`src/rtl/asp_pkg.sv`:
```
// asp_pkg: declarations shared by the ASP operation scheduler files.
//   sched_state_t : scheduler FSM state (IDLE / ISSUE / BUSY)
//   OP_*          : datapath opcodes for the default channel wiring
//   CH_*          : request channel indices for the default wiring
//   age_width()   : width of an age counter for a given AGE_MAX
package asp_pkg;

   typedef enum logic [1:0] {
      ST_IDLE  = 2'd0,
      ST_ISSUE = 2'd1,
      ST_BUSY  = 2'd2
   } sched_state_t;

   localparam int OP_NOP = 0;
   localparam int OP_TXE = 1;
   localparam int OP_RXA = 2;
   localparam int OP_LOG = 3;

   localparam int CH_TXE = 0;
   localparam int CH_RXA = 1;
   localparam int CH_LOG = 2;

   // The counter must hold 0..AGE_MAX. It is kept at least one bit wide so
   // that AGE_MAX=0 (aging disabled) still gives a legal vector.
   function automatic int age_width(input int age_max);
      return (age_max < 1) ? 1 : $clog2(age_max + 1);
   endfunction

endpackage

```
`src/rtl/asp_prio_pick.sv`:
```
// asp_prio_pick: combinational request picker for the operation scheduler.
//   req      in  NUM_REQ  request vector
//   start    in  IDX_W    fixed mode: top-priority channel
//                         round-robin mode: first channel searched
//   aged     in  NUM_REQ  channels whose age counter has reached the limit
//   rr_mode  in  1        0 = fixed priority with aging, 1 = round-robin
//   pick     out NUM_REQ  one-hot pick (all zero when req is zero)
//   pick_idx out IDX_W    index of the picked channel
module asp_prio_pick
   import asp_pkg::*;
#(
   parameter int NUM_REQ = 3,
   parameter int IDX_W   = $clog2(NUM_REQ)
) (
   input  logic [NUM_REQ-1:0] req,
   input  logic [IDX_W-1:0]   start,
   input  logic [NUM_REQ-1:0] aged,
   input  logic               rr_mode,
   output logic [NUM_REQ-1:0] pick,
   output logic [IDX_W-1:0]   pick_idx
);

   logic [NUM_REQ-1:0] aged_req;
   logic [IDX_W-1:0]   cand;
   logic               found;

   always_comb begin
      aged_req = req & aged;
      pick     = '0;
      pick_idx = '0;
      cand     = '0;
      found    = 1'b0;
      if (rr_mode) begin
         // Ascending search with wrap, beginning at start.
         for (int k = 0; k < NUM_REQ; k++) begin
            cand = IDX_W'((int'(start) + k) % NUM_REQ);
            if (!found && req[cand]) begin
               found    = 1'b1;
               pick_idx = cand;
            end
         end
      end else if (|aged_req) begin
         // Starved channels beat everyone; lowest index among them.
         for (int i = 0; i < NUM_REQ; i++) begin
            if (!found && aged_req[i]) begin
               found    = 1'b1;
               pick_idx = IDX_W'(i);
            end
         end
      end else if (req[start]) begin
         found    = 1'b1;
         pick_idx = start;
      end else begin
         // The top channel is idle: the rest go in ascending index order.
         for (int i = 0; i < NUM_REQ; i++) begin
            if (!found && req[i]) begin
               found    = 1'b1;
               pick_idx = IDX_W'(i);
            end
         end
      end
      if (found) begin
         pick[pick_idx] = 1'b1;
      end
   end

endmodule

```
`src/rtl/asp_op_scheduler.sv`:
```
// asp_op_scheduler: issues one datapath opcode at a time from NUM_REQ
// level-sensitive request lines, then waits for completion.
//   clk, reset    in   clock; synchronous active-high reset
//   req_in        in   level requests (bit0 TXE, bit1 RXA, bit2 LOG)
//   rr_mode_in    in   0 = fixed priority with aging, 1 = round-robin
//   op_ready_in   in   datapath accepts the offered opcode
//   op_done_in    in   datapath finished the accepted operation
//   op_valid_out  out  opcode offered (ISSUE)
//   opcode_out    out  granted index+1 in ISSUE/BUSY, 0 (NOP) in IDLE
//   grant_out     out  one-hot grant in ISSUE/BUSY
//   busy_out      out  high in ISSUE and BUSY
//   state_out     out  current scheduler state, for debug
//
// Handshake: the opcode transfers on the edge where op_valid_out and
// op_ready_in are both high; op_valid_out stays high with a stable opcode
// until then. op_done_in counts only in BUSY and op_ready_in only in ISSUE.
// Requests and mode are sampled only in IDLE.
module asp_op_scheduler
   import asp_pkg::*;
#(
   parameter int NUM_REQ  = 3,
   parameter int OP_W     = $clog2(NUM_REQ + 1),
   parameter int PRIO_TOP = CH_RXA,
   parameter int AGE_MAX  = 4
) (
   input  logic               clk,
   input  logic               reset,
   input  logic [NUM_REQ-1:0] req_in,
   input  logic               rr_mode_in,
   input  logic               op_ready_in,
   input  logic               op_done_in,
   output logic               op_valid_out,
   output logic [OP_W-1:0]    opcode_out,
   output logic [NUM_REQ-1:0] grant_out,
   output logic               busy_out,
   output sched_state_t       state_out
);

   localparam int               IDX_W    = $clog2(NUM_REQ);
   localparam int               AGE_W    = age_width(AGE_MAX);
   localparam logic [IDX_W-1:0] LAST_IDX = IDX_W'(NUM_REQ - 1);
   localparam logic [IDX_W-1:0] TOP_IDX  = IDX_W'(PRIO_TOP);
   localparam logic [AGE_W-1:0] AGE_SAT  = AGE_W'(AGE_MAX);

   sched_state_t       state_q;
   sched_state_t       state_d;
   logic [NUM_REQ-1:0] grant_q;
   logic [IDX_W-1:0]   grant_idx_q;
   logic [IDX_W-1:0]   last_grant_q;
   logic [AGE_W-1:0]   age_q [NUM_REQ];

   logic [NUM_REQ-1:0] aged;
   logic [IDX_W-1:0]   start;
   logic [NUM_REQ-1:0] pick;
   logic [IDX_W-1:0]   pick_idx;
   logic               take;

   // A grant is taken on every IDLE cycle with any request pending.
   assign take = (state_q == ST_IDLE) && (|req_in);

   always_comb begin
      start = TOP_IDX;
      if (rr_mode_in) begin
         start = (last_grant_q == LAST_IDX) ? '0 : last_grant_q + IDX_W'(1);
      end
   end

   always_comb begin
      aged = '0;
      for (int i = 0; i < NUM_REQ; i++) begin
         if ((AGE_MAX > 0) && (age_q[i] == AGE_SAT)) begin
            aged[i] = 1'b1;
         end
      end
   end

   asp_prio_pick #(
      .NUM_REQ (NUM_REQ),
      .IDX_W   (IDX_W)
   ) u_pick (
      .req      (req_in),
      .start    (start),
      .aged     (aged),
      .rr_mode  (rr_mode_in),
      .pick     (pick),
      .pick_idx (pick_idx)
   );

   // State register.
   always_ff @(posedge clk) begin
      if (reset) begin
         state_q <= ST_IDLE;
      end else begin
         state_q <= state_d;
      end
   end

   // Next-state logic.
   always_comb begin
      state_d = state_q;
      case (state_q)
         ST_IDLE:  if (take)        state_d = ST_ISSUE;
         ST_ISSUE: if (op_ready_in) state_d = ST_BUSY;
         ST_BUSY:  if (op_done_in)  state_d = ST_IDLE;
         default:                   state_d = ST_IDLE;
      endcase
   end

   // Grant, last_grant and age counters change only when a grant is taken.
   // Ages move only on fixed-mode grants, so they freeze in round-robin.
   always_ff @(posedge clk) begin
      if (reset) begin
         grant_q      <= '0;
         grant_idx_q  <= '0;
         last_grant_q <= LAST_IDX;
         for (int i = 0; i < NUM_REQ; i++) begin
            age_q[i] <= '0;
         end
      end else if (take) begin
         grant_q      <= pick;
         grant_idx_q  <= pick_idx;
         last_grant_q <= pick_idx;
         if (!rr_mode_in) begin
            for (int i = 0; i < NUM_REQ; i++) begin
               if (pick[i] || !req_in[i]) begin
                  age_q[i] <= '0;
               end else if (age_q[i] != AGE_SAT) begin
                  age_q[i] <= age_q[i] + AGE_W'(1);
               end
            end
         end
      end
   end

   // Outputs are decoded from registered state only.
   always_comb begin
      op_valid_out = 1'b0;
      opcode_out   = '0;
      grant_out    = '0;
      busy_out     = 1'b0;
      case (state_q)
         ST_ISSUE: begin
            op_valid_out = 1'b1;
            busy_out     = 1'b1;
            opcode_out   = OP_W'(grant_idx_q) + OP_W'(1);
            grant_out    = grant_q;
         end
         ST_BUSY: begin
            busy_out   = 1'b1;
            opcode_out = OP_W'(grant_idx_q) + OP_W'(1);
            grant_out  = grant_q;
         end
         default: ;
      endcase
   end

   assign state_out = state_q;

endmodule

```
`config.mk`:
```
export PLATFORM = ihp-sg13g2
export DESIGN_NAME = asp_op_scheduler
export DESIGN_NICKNAME = d
export VERILOG_FILES = /design/src/rtl/asp_pkg.sv /design/src/rtl/asp_prio_pick.sv /design/src/rtl/asp_op_scheduler.sv
export SDC_FILE = /design/constraint.sdc
export NUM_CORES = 1
export LEC_CHECK = 0
export BUFFER_PORTS_ARGS = -buffer_cell sg13g2_buf_2
export CAP_MARGIN = 20
export CORE_MARGIN = 24
export CORE_UTILIZATION = 30
export CTS_CLUSTER_SIZE = 5
export DETAILED_ROUTE_END_ITERATION = 16
export SETUP_SLACK_MARGIN = 0.02
export SLEW_MARGIN = 30
export SYNTH_ARGS = -nofsm -noshare
export SYNTH_HDL_FRONTEND = slang
export SYNTH_SLANG_ARGS = --single-unit
```
`constraint.sdc`:
```
create_clock -name clk -period 2.4 [get_ports clk]
set_input_delay 0.12 -clock clk [delete_from_list [all_inputs] [get_ports clk]]
set_output_delay 0.12 -clock clk [all_outputs]
set_load 0.02 [all_outputs]
```
==> results of run 1 <==
## registers in the layout (all words and copies together) (netlist names)
register,count
state_out,2
last_grant_q,1
age_q,9
grant_q,3
## power by group through the flow
stage	clock [mW]	sequential (mW)	combinational [mW]
finish	0.134	0.362	0.0789
global route	0.150	0.363	0.0878
CTS	0.139	0.362	0.0791
detailed placement	0	0.365	0.0787
global placement	0	0.364	0.0766
floorplan	0	0.364	0.0529
## logic make-up (layout without fill, tap and decap cells)
logic type / Yosys count / after routing / synth area share (%)
DFF: 15 / 15 / 42.4
muxes: 1 / 1 / 1.05
and+or+nand+nor: 60 / 60 / 33.2
AOI/OAI and AO/OA: 29 / 29 / 16.9
other: 1 / 15 / 0.418
xor gates and xnor gates: 3 / 3 / 2.51
buffers and inverters: 9 / 30 / 3.56
## cells in the final DEF (no fill, tap or decap)
master / synthesis / routed
sg13g2_nand2b_1: 8 / 8
sg13g2_nor2b_1: 7 / 7
sg13g2_o21ai_1: 8 / 8
sg13g2_a221oi_1: 2 / 2
sg13g2_nand2_1: 13 / 13
sg13g2_nor2b_2: 3 / 3
sg13g2_nor4_2: 1 / 1
sg13g2_xor2_1: 3 / 3
sg13g2_dfrbpq_1: 15 / 15
sg13g2_or3_1: 2 / 2
sg13g2_nor3_1: 4 / 4
sg13g2_nand3_1: 3 / 3
sg13g2_a21oi_1: 12 / 12
sg13g2_nor2_1: 5 / 5
sg13g2_nand4_1: 1 / 1
sg13g2_a21o_1: 4 / 4
sg13g2_mux2_1: 1 / 1
sg13g2_or4_1: 1 / 1
sg13g2_buf_4: 1 / 5
sg13g2_tiehi: 1 / 15
sg13g2_or2_1: 2 / 2
sg13g2_inv_1: 6 / 7
sg13g2_and2_1: 6 / 6
sg13g2_and3_1: 1 / 1
sg13g2_buf_1: 2 / 2
sg13g2_nor3_2: 3 / 3
sg13g2_buf_2: 0 / 16
sg13g2_a22oi_1: 3 / 3
## cell type report
type	count	area share, %
Clock buffer	5	3.55
Clock inverter	1	0.266
Inverter	6	1.60
Multi-Input combinational cell	93	45.5
Sequential cell	15	35.9
Tie cell	15	5.32
Timing Repair Buffer	18	7.81
## through the flow
step                      util [%]  power, mW
after floorplan                  -      0.417
after global placement        36.1      0.441
after detailed placement      36.1      0.444
after CTS                     37.5      0.580
after global routing          37.5      0.601
final                         37.5      0.575
## per-layer routing
| metal | track usage [%] | routed length [um] | vias to the layer above |
|---|---|---|---|
| Metal5 | 0 | 0 | - |
| Metal4 | 0 | 18 | 0 |
| Metal3 | 4.83 | 1420 | 9 |
| Metal2 | 7.06 | 1660 | 387 |
| Metal1 | - | - | 473 |
## final timing paths
path / from / slack, ns / cells after the start / endpoint
hold / removal: reset / 0.11 / 2 / age_q[2][2]$_SDFFCE_PN0P_
setup / recovery: age_q[2][2]$_SDFFCE_PN0P_ / 1.24 / 6 / age_q[0][2]$_SDFFCE_PN0P_
hold reg to reg: grant_q[0]$_SDFFE_PP0P_ / 0.31 / 2 / grant_q[0]$_SDFFE_PP0P_
setup reg to reg: age_q[2][2]$_SDFFCE_PN0P_ / 1.24 / 6 / age_q[0][2]$_SDFFCE_PN0P_
==> run summary, run 1 <==
The cell count after synthesis came out at 118. The boundary pin count came out at 17. Among cell families on the critical path, the largest total delay comes from compound AO/OA/AOI/OAI gates. The core area came out at 5450 um^2. The DRC violation count after routing came out at 0. The highest fanout seen on the critical path is 5.

The commonest cells after synthesis are 15 x sg13g2_dfrbpq_1, 13 x sg13g2_nand2_1, 12 x sg13g2_a21oi_1, 8 x sg13g2_nand2b_1, 8 x sg13g2_o21ai_1. The fraction of power spent switching nets is 19.6%. The overall overflow remaining after global route is 0.

The power per unit of standard cell area is 281 nW/um^2. Routability-driven placement finished with a final weighted congestion of 0.551. The class of the worst hold path is in -> reg. The highest achievable clock rate came out at 0.859 GHz. The count of different cell masters after synthesis is 27.

In the global route stage, overall resource usage came out at 2.91%. The cell sitting at the root of the clock tree is a sg13g2_buf_4. The clock passes through at most 2 buffers. The multi-input gate area in the final layout came out at 931 um^2. The fraction of synthesized cell area taken by the top area cell type is 42.4%. Prior to clock tree synthesis, the placed netlist has a worst setup slack of 1.26 ns. Summed over all instances, the cell type with the most area after synthesis is sg13g2_dfrbpq_1.

The first global-routing pass estimated 5110 um of wire. The combinational share of power is 13.7%. The number of post-CTS setup repair buffers is 0. After floorplanning, the core was divided into 19 placement rows. The initial antenna violation count came out at 0. The finished layout holds 153 standard cells, fillers aside. The count of maximum capacitance violations came out at 0. The worst endpoint data arrival time is 1.23 ns. For this configuration, the core starts out at a cell density of 31.8%.

The leakage power is 216 nW. The count of buffers inserted at the top-level ports is 16. The cell count after placement is 147. The part of the cycle the worst path needs came out at 48.5%. The critical path in this run is classified as reg -> reg. The number of global-route vias before repair is 869. Once placement finished, the instance area stood at 1970 um^2. The total clock sinks came out at 15. The count of warnings emitted by yosys is 1. The required time of the worst setup path came out at 2.46 ns. The full die area is 15400 um^2.

The number of pins exceeding their max-slew limit in the final report is 0. The average cell area after synthesis is 14.7 um^2. For this design the total switching power over the nets is 0.113 mW. The number of instances resized during post-cts repair came out at 0. The finished cells cover 2040 um^2.

The number of CTS-inserted buffers came out at 5. Summed over all nets, the half-perimeter wirelength after detailed placement is 2520 um. After filler insertion, the fill cell instance count of the layout stands at 372. The inserted tap cell count is 0. The share of total power in the clock network came out at 23.4%. The via-per-instance ratio came out at 5.68.

Across all hold checks on the routed design, the worst slack comes to 0.108 ns. Summed over all layers, the routed wires come to 3100 um. The flow ran to the end, and the final reports show no timing, DRC or antenna violations. The total via count in the routed design is 869.

Sequential cells account for 62.9% of the total power. The layout overhead on the synthesized area is 17.9%. The mapped netlist covers 1730 um^2. The number of levels the H-tree was split into came out at 2. The number of hold violations in the final report is 0. The maximum number of pins on one net before global-route repair came out at 9. The standard cell with the maximum stage delay on the critical path is sg13g2_a221oi_1.

The detail-routed net length per standard cell is 20.2 um. The final layout contains 162 nets. Clock-pin slew was measured on the worst setup and hold paths at 0.03 ns. At the pin with the least slew margin, the transition time is 0.247 ns. For this run, the detailed router's first-pass iteration total came to 4. The worst setup path is captured at a flip-flop.

In this run, synthesis produced a sequential element count of 15. The number of buffers and inverters on the critical path came out at 0. The y dimension of the die is 124 um.

The antenna diode instance count is 0. The internal portion of total power is 0.462 mW. The clock latency on the worst-skew pair is 0.18 ns. After layout, the minimum clock period comes to 1.16 ns. The count of nets left with antenna violations once routing finished came out at 0. The total negative slack is 0 ns. Setup repair after global routing left no endpoint under its margin.

The max-fanout violation count came out at 0. The worst setup path is launched from a flip-flop. The number of DRC markers in iteration 0 is 25. The combined flip-flop and latch cell area is 735 um^2.

The post-layout worst setup margin is 1.24 ns. The ratio of cells with drive above 1 in the final layout came out at 18.3%. Summing the sequential cell areas from Yosys gives 42.4% of the chip area.

Among all flip-flop cells after synthesis, the most frequent one is sg13g2_dfrbpq_1. The count of final setup violators came out at 0. Measured against its own limit, the worst slew margin works out to 90.1%. The maximum resistive drop on vdd came out at 1810 uV. The largest clock skew in the final design came out at 0.00170 ns. The critical path goes through nor2b_2, a21oi_1, nor4_2, o21ai_1, a221oi_1, a21o_1. Measured along the x axis, the die boundary spans 124 um.

The clock tree from TritonCTS is built. The most common cell in the netlist is sg13g2_dfrbpq_1. By area the synthesized netlist is led by sg13g2_dfrbpq_1 42%, sg13g2_a21oi_1 6.3%, sg13g2_nand2_1 5.4%. The total of hold buffers inserted after clock tree synthesis came out at 0. The delay of the slowest critical-path stage came out at 0.21 ns.
(Power assumes the default switching activity.)
==> run 2: changes to the inputs <==
ABC_AREA = 1   (was not set)
clock period = 1 ns   (was 2.4 ns; I/O delays follow)
==> run summary, run 2 <==
The boundary pin count came out at 17 (unchanged). The overall overflow remaining after global route is 0 (unchanged). The initial antenna violation count is 0 (unchanged). The type of element capturing the critical path is a flip-flop. The number of cells traversed by the worst register-to-register path is 12 (+6).

The power per unit of standard cell area is 587 nW/um^2 (+110%). The count of final setup violators is 11 (+11). The y dimension of the die is 127 um (+2.3%). The total clock sinks came out at 15 (unchanged). The kind of critical path is reg -> reg. The inserted tap cell count is 0 (unchanged).

The root buffer cell chosen for the clock tree is sg13g2_buf_4. The highest fanout seen on the critical path came out at 3 (-2). The combinational family with the most area after synthesis is simple AND/OR/NAND/NOR gates. Setup repair after global routing could not meet its margin everywhere. The checks that failed: negative setup slack. The average cell area after synthesis was 13.2 um^2 (-10%).

The tightest min-delay check is of the in -> reg type. The antenna diode instance count was 0 (unchanged). The proportion of synthesized chip area in sequential cells came out at 39.4% (-3.0 points). The maximum resistive drop on vdd is 4320 uV (+140%). The worst slack after detailed placement came to -0.0825 ns (-1.34 ns). The final antenna-violating net count is 0 (unchanged). The total via count in the routed design came out at 1022 (+18%). The clock transition at the register clock pins on the worst setup and hold paths after CTS is 0.04 ns (about the same). The highest achievable clock rate is 0.930 GHz (+8.2%). The final hold slack came out at 0.0451 ns (-0.0633 ns).

The number of iterations in the first detailed-routing pass came to 4 (unchanged). The number of synthesized register bits came out at 15 (unchanged). The cell count after placement came out at 205 (+39%). Summed over all instances, the cell type with the most area after synthesis is sg13g2_dfrbpq_1. The maximum buffer depth of the clock tree is 2 (unchanged). The minimum period implied by the final worst setup slack came out at 1.07 ns (-0.0885 ns). The share of synthesized area spent on multiplexers came out at 0% (-1.0 points). The number of flip-flops in the largest register came to 9 (unchanged). The fraction of power spent switching nets is 22.1% (+2.5 points). The first-pass GRT wire length came out at 5910 um (+16%). The post-synth design cell area is 1870 um^2 (+7.5%). The number of CTS-inserted buffers was 5 (unchanged). The headroom to the max-slew limit is 89.5% (-0.61 points). The worst endpoint data arrival time is 1.14 ns (-0.09 ns). The xor and xnor area share after synthesis is 2.33% (-0.18 points). The instance count along the most critical hold path is 2 (unchanged). The internal portion of total power is 1.18 mW (+160%). The ratio of cells with drive above 1 in the final layout is 31.7% (+13 points). The fraction of the mapped netlist area in simple logic gates is 40.8% (+7.6 points). The max-fanout violation count came out at 0 (unchanged).

The most common cell in the netlist is sg13g2_nand2_1. The count of maximum capacitance violations came out at 0 (unchanged). The share of total power in the clock network came out at 23.7% (+0.3 points).

The fraction of synthesized cell area taken by the top area cell type came to 39.4% (-3.0 points). The synthesized-area fraction occupied by ao, oa, aoi and oai cells came out at 8.56% (-8.4 points). The HPWL after detailed placement is 2940 um (+16%).

The worst-margin pin slew came out at 0.263 ns (+0.0153 ns). Leaving out fill and tap cells, the most frequent cells in the layout are 45 x sg13g2_buf_1, 21 x sg13g2_nand2_1, 18 x sg13g2_nand2_2, 16 x sg13g2_buf_2. The maximum number of pins on one net before global-route repair is 8 (-1). The full die area is 16100 um^2 (+4.6%). The die boundary width is 127 um (+2.3%).

The clock latency on the worst-skew pair is 0.19 ns (about the same). The via-per-instance ratio came out at 4.62 (-19%). The total of hold buffers inserted after clock tree synthesis came out at 0 (unchanged). The initial standard-cell utilization of the core is 31.3% (-0.50 points). The register name with the most flops is age_q.

The leakage power is 217 nW (+0.75%). The area after detailed placement was 2370 um^2 (+20%). The cell count after synthesis is 141 (+19%). The cell row count is 20 (+1). The combinational share of power is 19.1% (+5.4 points). The flow ran to the end, but the final reports show violations. The number of global-route vias before repair is 1063 (+22%). STA classifies the critical path startpoint as a flip-flop. The count of warnings emitted by yosys is 1 (unchanged). The most frequently used flop master after synthesis is sg13g2_dfrbpq_1. The number of pins exceeding their max-slew limit in the final report came out at 0 (unchanged). The detail-routed net length per standard cell is 16.7 um (-17%).

The commonest cells after synthesis are 28 x sg13g2_nand2_1, 15 x sg13g2_dfrbpq_1, 15 x sg13g2_nand3_1, 13 x sg13g2_inv_1, 13 x sg13g2_nor2_1. The total negative slack is -0.619 ns (-0.619 ns). The library cell used most frequently in the layout, excluding fill and tap cells, is sg13g2_buf_1. The final layout net count was 228 (+41%). The part of the cycle the worst path needs is 107% (+59 points). The layout overhead on the synthesized area came out at 38.5%. The post-route cell area is 2580 um^2 (+26%).

The number of levels the H-tree was split into came out at 2 (unchanged). The DRC violation count after routing is 0 (unchanged). The total routing resource utilization after global routing is 3.40% (+0.49 points). The switching power came out at 0.336 mW (+200%). The count of different cell masters after synthesis came to 27 (unchanged). The number of DRC markers in iteration 0 is 25 (unchanged).

The count of buffers inserted at the top-level ports came to 16 (unchanged). The post-layout worst setup margin came out at -0.0750 ns (-1.31 ns). The number of hold violations in the final report came out at 0 (unchanged).

In the post-synthesis netlist, the biggest area contributors are sg13g2_dfrbpq_1 39%, sg13g2_nand2_1 11%, sg13g2_nand3_1 7.3%. The routed wire length came out at 3700 um (+19%). The register share of total power came out at 57.2% (-5.7 points). The final standard cell count with taps included and fillers excluded came out at 221 (+44%). The last weighted congestion value of the routability-driven placer is 0.514 (-6.7%). The required time of the worst setup path came out at 1.07 ns (-1.39 ns).

TritonCTS built the clock tree. The core area came out at 5950 um^2 (+9.3%). The largest clock skew in the final design is 0.00499 ns (+0.00330 ns).
-- run 2: cell count changes after synthesis, sizes merged, moves of 4 or more --
cell and change:
nor2b -5, nand2 +26, and2 -6, nor2 +11, nand2b -5, inv +12, a21o -4, nor3 -5
nand3 +12
-- run 2: cell type report --
cell class | count | area, um^2
fillers | 404 | 3370
multi-input cells | 105 | 1030
flip-flops and latches | 15 | 742
repair buffers | 60 | 481
inverters | 18 | 127
tie cells | 15 | 109
clock buffers | 7 | 87.1
clock inverters | 1 | 5.44
-- run 2: worst max-delay path, stage by stage (launching register included) --
cell	delay, ns
sg13g2_dfrbpq_2	0.20
sg13g2_inv_4	0.03
sg13g2_nand2_2	0.04
sg13g2_nand3_1	0.10
sg13g2_nand2_2	0.05
sg13g2_nand2_2	0.05
sg13g2_nand4_1	0.04
sg13g2_nand2_1	0.07
sg13g2_nand2_2	0.04
sg13g2_nand2_2	0.05
sg13g2_o21ai_1	0.17
sg13g2_nand2_1	0.08
sg13g2_nand2_1	0.04
-- run 2: worst paths after layout --
check | from | to | slack [ns]
setup / recovery | grant_q[1]$_SDFFE_PP0P_ | age_q[1][1]$_SDFFCE_PN0P_ | -0.07
hold / removal | reset | state_out[0]$_SDFFE_PP0P_ | 0.05
setup reg to reg | grant_q[1]$_SDFFE_PP0P_ | age_q[1][1]$_SDFFCE_PN0P_ | -0.07
hold reg to reg | age_q[0][1]$_SDFFCE_PN0P_ | age_q[0][1]$_SDFFCE_PN0P_ | 0.32
-- run 2: what timing repair did --
item	CTS	global route
gates resized for setup	9	6
pin swaps	11	11
endpoints found under the setup margin	14	15
setup buffers	4	5
-- run 2: power by group through the flow --
stage / Combinational, mW / Sequential (mW) / Clock (mW)
after floorplan: 0.155 / 0.881 / 0
after global placement: 0.260 / 0.876 / 0
after detailed placement: 0.260 / 0.877 / 0
after CTS: 0.273 / 0.869 / 0.376
after global routing: 0.324 / 0.870 / 0.402
final: 0.289 / 0.868 / 0.360
-- run 2: per-layer routing --
| layer | part of all wire, % | global-route usage (%) | routed length (um) |
|---|---|---|---|
| Metal2 | 54 | 8.24 | 2000 |
| Metal3 | 44 | 5.64 | 1610 |
| Metal4 | 2.3 | 0 | 84 |
| Metal5 | 0 | 0 | 0 |
-- run 2: cells by family (layout without fill, tap and decap cells) --
family,Yosys count,count (layout)
compound gates,17,17
xor+xnor,3,3
simple gates,85,85
flops,15,15
buf+inv,20,86
other cells,1,15
-- run 2: metrics by stage --
step           total power, mW  utilization, %
3_5_place_dp              1.14            39.8
3_3_place_gp              1.14            39.8
4_1_cts                   1.52            42.3
2_1_floorplan             1.04               -
5_1_grt                   1.60            43.4
6_report                  1.52            43.4
==> run 3: changes to the inputs <==
RECOVER_POWER = 50   (was not set)
==> run summary, run 3 (same netlist as run 2, synthesis figures left out) <==
The number of pins exceeding their max-slew limit in the final report came out at 0 (unchanged). The headroom to the max-slew limit is 89.5% (about the same). The standard cell with the maximum stage delay on the critical path is sg13g2_dfrbpq_2. The final reports fail on negative setup slack. The number of CTS-inserted buffers is 5 (unchanged). The part of the cycle the worst path needs came out at 108% (+0.16 points).

age_q holds more flip-flops than any other register. The final standard cell count with taps included and fillers excluded came to 221 (unchanged). The tightest min-delay check is of the in -> reg type. The clock transition at the register clock pins on the worst setup and hold paths after CTS came to 0.04 ns (about the same). The highest achievable clock rate is 0.929 GHz (-0.14%). Leaving out fill and tap cells, the most frequent cells in the layout are 48 x sg13g2_buf_1, 21 x sg13g2_nand2_1, 18 x sg13g2_nand2_2, 15 x sg13g2_nand3_1, 15 x sg13g2_tiehi.

The last weighted congestion value of the routability-driven placer is 0.514 (unchanged). The final total power came out at 1.51 mW (-0.30%). The commonest non-fill, non-tap cell in the layout is sg13g2_buf_1. The full die area is 16100 um^2 (unchanged). The max-fanout violation count came out at 0 (unchanged). The worst endpoint data arrival time came to 1.14 ns (about the same). The highest fanout seen on the critical path is 3 (unchanged).

The first-pass GRT wire length came to 5910 um (unchanged). The boundary pin count came out at 17 (unchanged). The initial standard-cell utilization of the core is 31.3% (unchanged). CTS placed an instance of sg13g2_buf_4 at the clock tree root.

The delay of the slowest critical-path stage was 0.20 ns (about the same). The HPWL after detailed placement was 2940 um (unchanged). The kind of critical path is reg -> reg. The overall overflow remaining after global route is 0 (unchanged). The cell count after placement is 205 (unchanged).

The number of buffers and inverters on the critical path is 1 (unchanged). The total routing resource utilization after global routing came to 3.40% (unchanged). The flow ran to the end, but the final reports show violations. The number of DRC markers in iteration 0 is 23 (-8.0%).

The maximum buffer depth of the clock tree is 2 (unchanged). The number of global-route vias before repair came out at 1063 (unchanged). The number of iterations in the first detailed-routing pass is 4 (unchanged). The number of flip-flops in the largest register came to 9 (unchanged). The routed wire length is 3690 um (-0.24%). The worst setup path is launched from a flip-flop.

Counting stages on the worst path, the most repeated cell is sg13g2_nand2_2. The post-layout worst setup margin came to -0.0765 ns (-0.00155 ns). The total negative slack is -0.655 ns (-0.0351 ns). Setup repair after global routing could not meet its margin everywhere. The power per unit of standard cell area was 588 nW/um^2 (+0.13%). The maximum resistive drop on vdd came out at 4320 uV (about the same). The count of buffers inserted at the top-level ports came out at 16 (unchanged). The die boundary width is 127 um (unchanged). The number of hold violations in the final report came out at 0 (unchanged). The via-per-instance ratio came out at 4.60 (-0.49%). The y dimension of the die is 127 um (unchanged).

The leakage power came to 217 nW (about the same). The cell family contributing the most delay on the critical path is simple AND/OR/NAND/NOR gates. The count of final setup violators is 12 (+1). The maximum number of pins on one net before global-route repair is 8 (unchanged). The final antenna-violating net count came out at 0 (unchanged).

The antenna diode instance count came out at 0 (unchanged). The largest clock skew in the final design came to 0.00509 ns (+0.0000976 ns). The final layout net count was 228 (unchanged).

The total via count in the routed design came out at 1017 (-0.49%). The number of levels the H-tree was split into is 2 (unchanged). The ratio of cells with drive above 1 in the final layout is 29.4% (-2.3 points). The minimum period implied by the final worst setup slack came to 1.08 ns (+0.00155 ns). The DRC violation count after routing is 0 (unchanged). The worst-margin pin slew is 0.263 ns (-0.0000875 ns). The worst setup path is captured at a flip-flop. The required time of the worst setup path is 1.07 ns (about the same). The detail-routed net length per standard cell came out at 16.7 um (-0.24%). TritonCTS built the clock tree. The layout overhead on the synthesized area is 37.9%. The total clock sinks is 15 (unchanged). The initial antenna violation count is 0 (unchanged). The clock latency on the worst-skew pair came out at 0.19 ns (about the same). The cell row count came out at 20 (unchanged).

The inserted tap cell count was 0 (unchanged). The count of maximum capacitance violations is 0 (unchanged). The core area is 5950 um^2 (unchanged). Traced cell by cell, the critical path runs through inv_4, nand2_2, nand3_1, nand2_2, nand2_2, nand4_1, nand2_1, nand2_2, nand2_2, o21ai_1, nand2_1, nand2_1.
## run 3: cell count changes in the layout (fill, tap and decap cells not counted)
| cell | before | now |
|---|---|---|
| sg13g2_nor2_1 | 7 | 8 |
| sg13g2_nor2_2 | 9 | 8 |
| sg13g2_buf_2 | 16 | 13 |
| sg13g2_dfrbpq_2 | 4 | 3 |
| sg13g2_buf_1 | 45 | 48 |
| sg13g2_dfrbpq_1 | 11 | 12 |
## run 3: report_power, final
group / total, mW / internal [mW] / switching, mW
clock network: 0.360 / 0.208 / 0.152
logic: 0.285 / 0.116 / 0.169
registers: 0.867 / 0.853 / 0.0145
## run 3: final timing paths
| path | startpoint | end | slack (ns) | depth (start not counted) |
|---|---|---|---|---|
| worst max register to register | grant_q[1]$_SDFFE_PP0P_ | age_q[1][1]$_SDFFCE_PN0P_ | -0.08 | 12 |
| worst min-delay path | reset | state_out[0]$_SDFFE_PP0P_ | 0.04 | 2 |
| worst min register to register | age_q[0][1]$_SDFFCE_PN0P_ | age_q[0][1]$_SDFFCE_PN0P_ | 0.32 | 2 |
| worst max-delay path | grant_q[1]$_SDFFE_PP0P_ | age_q[1][1]$_SDFFCE_PN0P_ | -0.08 | 12 |
## run 3: layout make-up
cell class | count | area (um^2)
fill | 406 | 3380
multi-input combinational | 105 | 1030
clock inverter | 1 | 5.44
timing repair buffer | 60 | 475
inverter | 18 | 127
sequential | 15 | 740
tie | 15 | 109
clock buffer | 7 | 87.1
## run 3: per-stage QoR
step                cell area [um^2]  hold WS [ns]  util, %  worst slack (ns)
floorplan                       2000         0.161        -          0.000668
global placement                2370         0.237     39.8           -0.0744
detailed placement              2370         0.236     39.8           -0.0825
CTS                             2520        0.0369     42.3           -0.0959
global route                    2570        0.0474     43.2            -0.191
finish                          2570        0.0450     43.2           -0.0765
## run 3: layer usage
metal	vias to the layer above	track usage (%)	routed length (um)
Metal1	607	-	-
Metal2	397	8.24	2000
Metal3	13	5.64	1600
Metal4	0	0	84
Metal5	-	0	0
## run 3: repair_timing
item,CTS,global route
endpoints found under the setup margin,14,15
gates resized for setup,9,6
pin swaps,11,11
setup buffers,4,5
hold buffers,0,0
